### src/rtl/cpu_pkg.sv
// Shared CPU definitions: datapath widths, opcode encodings and the
// EX/MEM halt-machine state encoding.
package cpu_pkg;

  localparam int DW = 16;
  localparam int RW = 4;

  localparam logic [3:0] OP_ADD    = 4'b0000;
  localparam logic [3:0] OP_SUB    = 4'b0001;
  localparam logic [3:0] OP_XOR    = 4'b0010;
  localparam logic [3:0] OP_RED    = 4'b0011;
  localparam logic [3:0] OP_SLL    = 4'b0100;
  localparam logic [3:0] OP_SRA    = 4'b0101;
  localparam logic [3:0] OP_ROR    = 4'b0110;
  localparam logic [3:0] OP_PADDSB = 4'b0111;
  localparam logic [3:0] OP_LW     = 4'b1000;
  localparam logic [3:0] OP_SW     = 4'b1001;
  localparam logic [3:0] OP_LHB    = 4'b1010;
  localparam logic [3:0] OP_LLB    = 4'b1011;
  localparam logic [3:0] OP_B      = 4'b1100;
  localparam logic [3:0] OP_BR     = 4'b1101;
  localparam logic [3:0] OP_PCS    = 4'b1110;
  localparam logic [3:0] OP_HLT    = 4'b1111;

  typedef enum logic {
    ST_RUN  = 1'b0,
    ST_HALT = 1'b1
  } state_t;

endpackage

### src/rtl/flag_update.sv
// Combinational next-value and update-enable generation for the Z/V/N
// condition flags, selected by opcode.
// Optional feature macro: RED_FLAGS_EN (RED then writes Z and clears N/V).
import cpu_pkg::*;

module flag_update #(
  parameter int DW = cpu_pkg::DW
) (
  input  logic [3:0]    opcode,
  input  logic [DW-1:0] alu_out,
  input  logic          ovfl,
  output logic          z_next,
  output logic          n_next,
  output logic          v_next,
  output logic          z_en,
  output logic          n_en,
  output logic          v_en
);

  // Decode which flags this opcode writes and what values they take.
  always_comb begin
    z_next = (alu_out == '0);
    n_next = alu_out[DW-1];
    v_next = ovfl;
    z_en   = 1'b0;
    n_en   = 1'b0;
    v_en   = 1'b0;
    case (opcode)
      OP_ADD, OP_SUB: begin
        z_en = 1'b1;
        n_en = 1'b1;
        v_en = 1'b1;
      end
      OP_XOR, OP_SLL, OP_SRA, OP_ROR: begin
        z_en = 1'b1;
      end
`ifdef RED_FLAGS_EN
      OP_RED: begin
        n_next = 1'b0;
        v_next = 1'b0;
        z_en   = 1'b1;
        n_en   = 1'b1;
        v_en   = 1'b1;
      end
`endif
      default: begin
        z_en = 1'b0;
      end
    endcase
  end

endmodule

### src/rtl/ex_mem_flag_stage.sv
// EX->MEM pipeline register with Z/V/N condition flags and a two-state
// halt machine that freezes the pipe once HLT has been presented in MEM.
// Optional feature macro: RED_FLAGS_EN (handled inside flag_update).
import cpu_pkg::*;

module ex_mem_flag_stage #(
  parameter int DW = cpu_pkg::DW,
  parameter int RW = cpu_pkg::RW
) (
  input  logic          clk,
  input  logic          rst,
  input  logic          stall,
  input  logic          flush,
  input  logic          ex_valid,
  input  logic [3:0]    ex_opcode,
  input  logic [DW-1:0] ex_alu_out,
  input  logic          ex_ovfl,
  input  logic [RW-1:0] ex_rd,
  input  logic          ex_reg_wen,
  input  logic          ex_mem_ren,
  input  logic          ex_mem_wen,
  input  logic [DW-1:0] ex_store_data,
  output logic          mem_valid,
  output logic [3:0]    mem_opcode,
  output logic [DW-1:0] mem_alu_out,
  output logic [RW-1:0] mem_rd,
  output logic          mem_reg_wen,
  output logic          mem_mem_ren,
  output logic          mem_mem_wen,
  output logic [DW-1:0] mem_store_data,
  output logic          flag_z,
  output logic          flag_v,
  output logic          flag_n,
  output logic          halted
);

  state_t state;
  logic   slot_valid;
  logic   z_next, n_next, v_next;
  logic   z_en, n_en, v_en;

  assign slot_valid = ex_valid & ~flush;
  assign halted     = (state == ST_HALT);

  flag_update #(.DW(DW)) u_flag_update (
    .opcode  (ex_opcode),
    .alu_out (ex_alu_out),
    .ovfl    (ex_ovfl),
    .z_next  (z_next),
    .n_next  (n_next),
    .v_next  (v_next),
    .z_en    (z_en),
    .n_en    (n_en),
    .v_en    (v_en)
  );

  // Halt machine, MEM slot capture and flag update; halt overrides stall,
  // stall overrides flush, and a retired HLT in MEM moves to HALT.
  always_ff @(posedge clk or posedge rst) begin
    if (rst) begin
      state          <= ST_RUN;
      mem_valid      <= 1'b0;
      mem_opcode     <= '0;
      mem_alu_out    <= '0;
      mem_rd         <= '0;
      mem_reg_wen    <= 1'b0;
      mem_mem_ren    <= 1'b0;
      mem_mem_wen    <= 1'b0;
      mem_store_data <= '0;
      flag_z         <= 1'b0;
      flag_v         <= 1'b0;
      flag_n         <= 1'b0;
    end else begin
      case (state)
        ST_HALT: begin
          mem_valid <= 1'b0;
        end
        default: begin
          if (mem_valid && (mem_opcode == OP_HLT)) begin
            state     <= ST_HALT;
            mem_valid <= 1'b0;
          end else if (!stall) begin
            mem_valid      <= slot_valid;
            mem_opcode     <= ex_opcode;
            mem_alu_out    <= ex_alu_out;
            mem_rd         <= ex_rd;
            mem_reg_wen    <= ex_reg_wen & slot_valid;
            mem_mem_ren    <= ex_mem_ren & slot_valid;
            mem_mem_wen    <= ex_mem_wen & slot_valid;
            mem_store_data <= ex_store_data;
            if (slot_valid && z_en) flag_z <= z_next;
            if (slot_valid && n_en) flag_n <= n_next;
            if (slot_valid && v_en) flag_v <= v_next;
          end
        end
      endcase
    end
  end

endmodule

### config.mk
export PLATFORM = asap7
export DESIGN_NAME = ex_mem_flag_stage
export DESIGN_NICKNAME = d
export VERILOG_FILES = /design/src/rtl/cpu_pkg.sv /design/src/rtl/flag_update.sv /design/src/rtl/ex_mem_flag_stage.sv
export SDC_FILE = /design/constraint.sdc
export NUM_CORES = 1
export LEC_CHECK = 0
export ABC_AREA = 0
export BUFFER_PORTS_ARGS = -buffer_cell BUFx2_ASAP7_75t_R
export CAP_MARGIN = 20
export CORE_ASPECT_RATIO = 1.2
export CORE_MARGIN = 1.2
export CORE_UTILIZATION = 45
export CORNER = BC
export CTS_CLUSTER_SIZE = 25
export DETAILED_ROUTE_END_ITERATION = 12
export PLACE_DENSITY = 0.8
export SYNTH_ARGS = -nofsm -noshare
export SYNTH_HDL_FRONTEND = slang
export SYNTH_SLANG_ARGS = --single-unit
### constraint.sdc
# times in ps, capacitances in fF
create_clock -name clk -period 170 [get_ports clk]
set_clock_uncertainty 15 [all_clocks]
set_input_delay 25.5 -clock clk [delete_from_list [all_inputs] [get_ports clk]]
set_output_delay 25.5 -clock clk [all_outputs]
set_load 1 [all_outputs]
# == Word level (Yosys, flattened, before mapping) ==
# Cells that the tools add are included.
# classes
n_addsub,0
multipliers,0
div_mod_pow,0
n_lt_le_gt_ge,0
n_eq_ne,7
shifts,0
mux,7
bitwise_logic,8
n_reduce_logical,10
# op_table
operator,count
zero test 16 bit,1
equality test 4 x 3 -> 1 bit (second input constant),3
AND reduction 4 bit,2
two-way mux 1 bit,7
OR reduction 6 bit,1
AND 1 bit,4
equality test 4 x 1 -> 1 bit (second input constant),1
equality test 4 x 2 -> 1 bit (second input constant),1
equality test 4 bit (second input constant),1
zero test 4 bit,1
NOT 1 bit,4
logical AND 1 bit,3
inequality test 3 x 1 -> 1 bit (second input constant),1
AND reduction 3 bit,1
OR reduction 2 bit,1
# totals
register_bits,48
latchBits,0
mem_bits_rw,0
rom_bits,0
inputBits,49
out_inout_bits,48
wordCells,44
memories,0

# == Logic depth before layout (Yosys ltp) ==
# depth
ltp_word,5
depth_mapped,7

# == Cells and area by module ==
# Synthesis repeated with hierarchy kept, for this count alone.
# hier_totals
cells_unflattened,222
area_unflattened_um2,32.236
# modules_own_cells
mod,n_inst,cells_each,area_each_um2
ex_mem_flag_stage,1,211,31.245
flag_update,1,11,0.991

# == Least setup slack after synthesis ==
# OpenSTA, ideal clock, no wires.
# synth_timing
path_kind,reg2reg
from,reg mem_opcode[1]
to,reg mem_alu_out[0]
arrival_time_ps,166.4
required_time_ps,140.3
setup_slack_ps,-26.1
stages_incl_launch_ff,8
path_buffers,3
period_less_slack_ps,196.1
cell_sequence,DFFASRHQNx1 -> OR5x1 -> BUFx6f -> NAND3x2 -> BUFx6f -> BUFx12f -> OR2x2 -> OA21x2
# synth_via
elab_chain_len,4
# synth_lines
item,line_no,text
from (decl),ex_mem_flag_stage.sv:24,"output logic [3:0] mem_opcode,"
from (signal assigned),ex_mem_flag_stage.sv:84,mem_opcode <= ex_opcode;
equality test 4 bit,ex_mem_flag_stage.sv:79,if (mem_valid && (mem_opcode == OP_HLT)) begin
logical AND 1 bit,ex_mem_flag_stage.sv:79,
NOT 1 bit (no source line),--,
AND reduction 3 bit (no source line),--,
to (signal assigned),ex_mem_flag_stage.sv:85,mem_alu_out <= ex_alu_out;
to (decl),ex_mem_flag_stage.sv:25,"output logic [DW-1:0] mem_alu_out,"
# No other way between the ends.
# A chain may end at the register's enable or synchronous reset.

# == Worst setup path in the final report ==
# layout_timing
from,reg mem_opcode[0]
to,reg mem_alu_out[4]
# The elaborated chain is that of the path after synthesis.

==> impl_metrics.py <==
metrics = {
    "worst_setup_path": {
        "start_kind": "register",
        "cp_max_fo": 18,
        "ff2ff_path_depth": 5,
        "cp_slowest_stage_delay_ps": 50,
        "path_delay_family": "simple AND/OR/NAND/NOR gates",
        "crit_arrival_ps": 212,
        "crit_path_cell_trace": "OR5x2 -> NAND3x2 -> BUFx6f -> OR2x2 -> OA21x2",
        "crit_type": "reg -> reg",
        "end_kind": "register",
        "cp_slowest_cell": "OR5x2",
        "cp.buffers_inverters": 1,
        "required_ps": 183,
        "cp.depth": 5,
    },
    "floorplanning": {
        "io-pin-count": 97,
        "initial_utilization": 0.476,
        "die-area_um2": 119,
        "die_h_um": 11.7,
        "num_rows": 33,
        "die_w_um": 10.2,
        "coreArea_um2": 68.3,
    },
    "grt": {
        "grt.overflow.total": 0,
        "grt_start_max_net_pins": 49,
        "grt_pass1_wl_um": 1290,
        "grt_usage": 0.0842,
        "grt_pass1_vias": 2775,
    },
    "timing": {
        "worst_pin_slew_ps": 68.3,
        "whs_ps": 2.05,
        "drv_slew": 0,
        "rsz0062_at_grt": "yes",
        "relSlewSlack": 0.786,
        "finalHoldViolCount": 0,
        "tns_ps": -1062,
        "setup_viol": 48,
        "fin_crit_ps": 199,
        "finalCritPeriodShare": 1.17,
        "max_freq_mhz": 5040,
        "fin_ws_ps": -28.5,
    },
    "final_layout": {
        "final_util": 0.727,
        "area_delta_synth_final_pct": 52.6,
        "final_cells": 504,
        "fill_cells": 365,
        "nNetsFinal": 486,
        "multi_input_area_um2": 10.9,
        "diodes": 0,
        "ff_latch_area_um2": 18.2,
        "drive_gt1_frac": 0.603,
    },
    "detailed_routing": {
        "drt_iter0_drc": 50,
        "drtAntennaViolNets": 0,
        "wl_per_cell_um": 1.61,
        "drcViolationCount": 0,
        "vias": 2774,
        "avgViaCountPerCell": 5.50,
        "first_pass_iters": 4,
        "wl_um": 810,
    },
    "worst_hold_path": {
        "hold_path.class": "in -> reg",
        "whs_path_depth": 4,
    },
    "synth": {
        "seq_area_frac_synth": 0.559,
        "avgSynthCellArea_um2": 0.145,
        "ys_types": 24,
        "syn_area_um2": 32.5,
        "synth_top_area_frac": 0.559,
        "synth.area.top_cells": "DFFASRHQNx1 56%, OA21x2 12%, OR2x2 9.7%",
        "synth.largest_area_cell": "DFFASRHQNx1",
        "ys_ff_latch": 48,
        "syn_inst": 224,
        "ys_warn_count": 1,
    },
    "placed_design": {
        "gp_congestion": 0.518,
        "dp.cells": 438,
        "portBuffers": 96,
        "hpwlAfterDp_um": 564,
    },
    "clocking": {
        "cts_root_buf": "BUFx2",
        "cts.sinks": 48,
        "cts_inserted_buffers": 5,
        "clkTransAtPathRegs_ps": 31,
        "clk_path_buf_depth": 2,
        "htree_levels": 2,
        "cts_tree": "done",
        "clock_latency_ps": 41,
    },
    "run": {
        "cap_violations": 0,
    },
    "power_and_ir_drop": {
        "vdd_drop_max_v": 0.0102,
        "powerDensity_mw_per_mm2": 41500,
        "p_leak_nw": 25.9,
    },
    "outcome": {
        "outcome": "finished with violations",
        "violations": "setup timing",
    },
}
==> what timing repair did <==
action | in CTS | in global routing
hold buffers | 53 | 0
resized for setup | 3 | 12
hold endpoints to repair | 94 | 0
setup endpoints to repair | 47 | 52
setup buffers | 4 | 2
pin swaps | 5 | 8
==> final timing paths <==
kind	end	from	slack, ps
worst max-delay path	mem_alu_out[4]	mem_opcode[0]	-29
worst min-delay path	mem_opcode[3]	stall	2
worst min register to register	mem_reg_wen	mem_reg_wen	33
worst max register to register	mem_alu_out[4]	mem_opcode[0]	-29
min in group asynchronous	mem_store_data[14]	rst	9
max in group asynchronous	mem_mem_ren	rst	106
==> cells in the mapped netlist, drive strengths merged <==
cell type and number:
OA21 38, OR5 3, OA211 2, OR2 36
DFFASRHQN 48, AO32 4, BUF 11, AND4 3
NAND2 4, NAND3 1, INV 55, NOR2 6
TIEHI 1, OR4 2, AND2 1, AOI21 1
AND5 1, AO21 5, AND3 2
==> worst reg2reg max path, stage delays in order, from the launching register on <==
cell and delay, ps:
DFFASRHQNx1 48, OR5x2 50, NAND3x2 16, BUFx6f 18, OR2x2 23, OA21x2 15
==> metal layers <==
layer / vias to the layer above / global-route usage / wire length (um)
M1: 1066 / - / -
M2: 1464 / 0.169 / 252
M3: 196 / 0.173 / 404
M4: 48 / 0.0334 / 100
M5: 0 / 0.0367 / 53
M6: 0 / 0 / 0
M7: - / 0 / 0
==> report_power, final <==
part	internal, W	leakage [nW]	total [W]	switching (W)
combinational	0.000581	19.5	0.00103	0.000445
sequential	0.000732	5.79	0.000803	0.0000709
clock	0.0000966	0.571	0.000232	0.000135
==> per-stage QoR <==
| stage | instance area (um^2) | worst slack (ps) | total power, W |
|---|---|---|---|
| 6_report | 49.7 | -28.5 | 0.00206 |
| 5_1_grt | 49.7 | -30.5 | 0.00214 |
| 4_1_cts | 49.3 | -24.4 | 0.00204 |
| 3_5_place_dp | 44.1 | -22.1 | 0.00178 |
| 3_3_place_gp | 44.1 | -20.3 | 0.00176 |
| 2_1_floorplan | 34.6 | -24.9 | 0.00142 |
==> state kept, by name, indices dropped and copies added (netlist names) <==
signal	flops
flag_n	1
flag_v	1
flag_z	1
halted	1
mem_alu_out	16
mem_mem_ren	1
mem_mem_wen	1
mem_opcode	4
mem_rd	4
mem_reg_wen	1
mem_store_data	16
mem_valid	1
==> area by class of cell <==
class,count,share of cell area
Sequential cell,48,0.366
Timing Repair Buffer,170,0.266
Multi-Input combinational cell,109,0.220
Inverter,55,0.0499
Tie cell,48,0.0423
Tap cell,66,0.0388
Clock buffer,7,0.0144
Clock inverter,1,0.00147
==> cells in the final DEF (no fill, tap or decap) <==
cell and instances:
TIEHIx1 48, AND3x1 1, AND3x2 1, OA21x2 38, BUFx8 2, BUFx2 150, BUFx6f 8, INVx1 51
OR5x2 1, OR4x1 2, NAND3x2 1, NAND2x1 3, INVx2 3, BUFx3 17, AND2x2 1, OR5x1 2
DFFASRHQNx1 48, NAND2x2 1, AOI21x1 1, AO21x1 5, AO32x1 4, NOR2x1 6, AND4x1 3, OA211x2 2
OR2x2 36, INVx3 2, AND5x2 1
==> logic make-up after synthesis <==
family          count (synthesis)  synth area share
compound gates                 50             0.158
flops                          48             0.559
simple gates                   59             0.171
other cells                     1           0.00134
buf+inv                        66             0.111
Power figures use the tool's default switching activity.
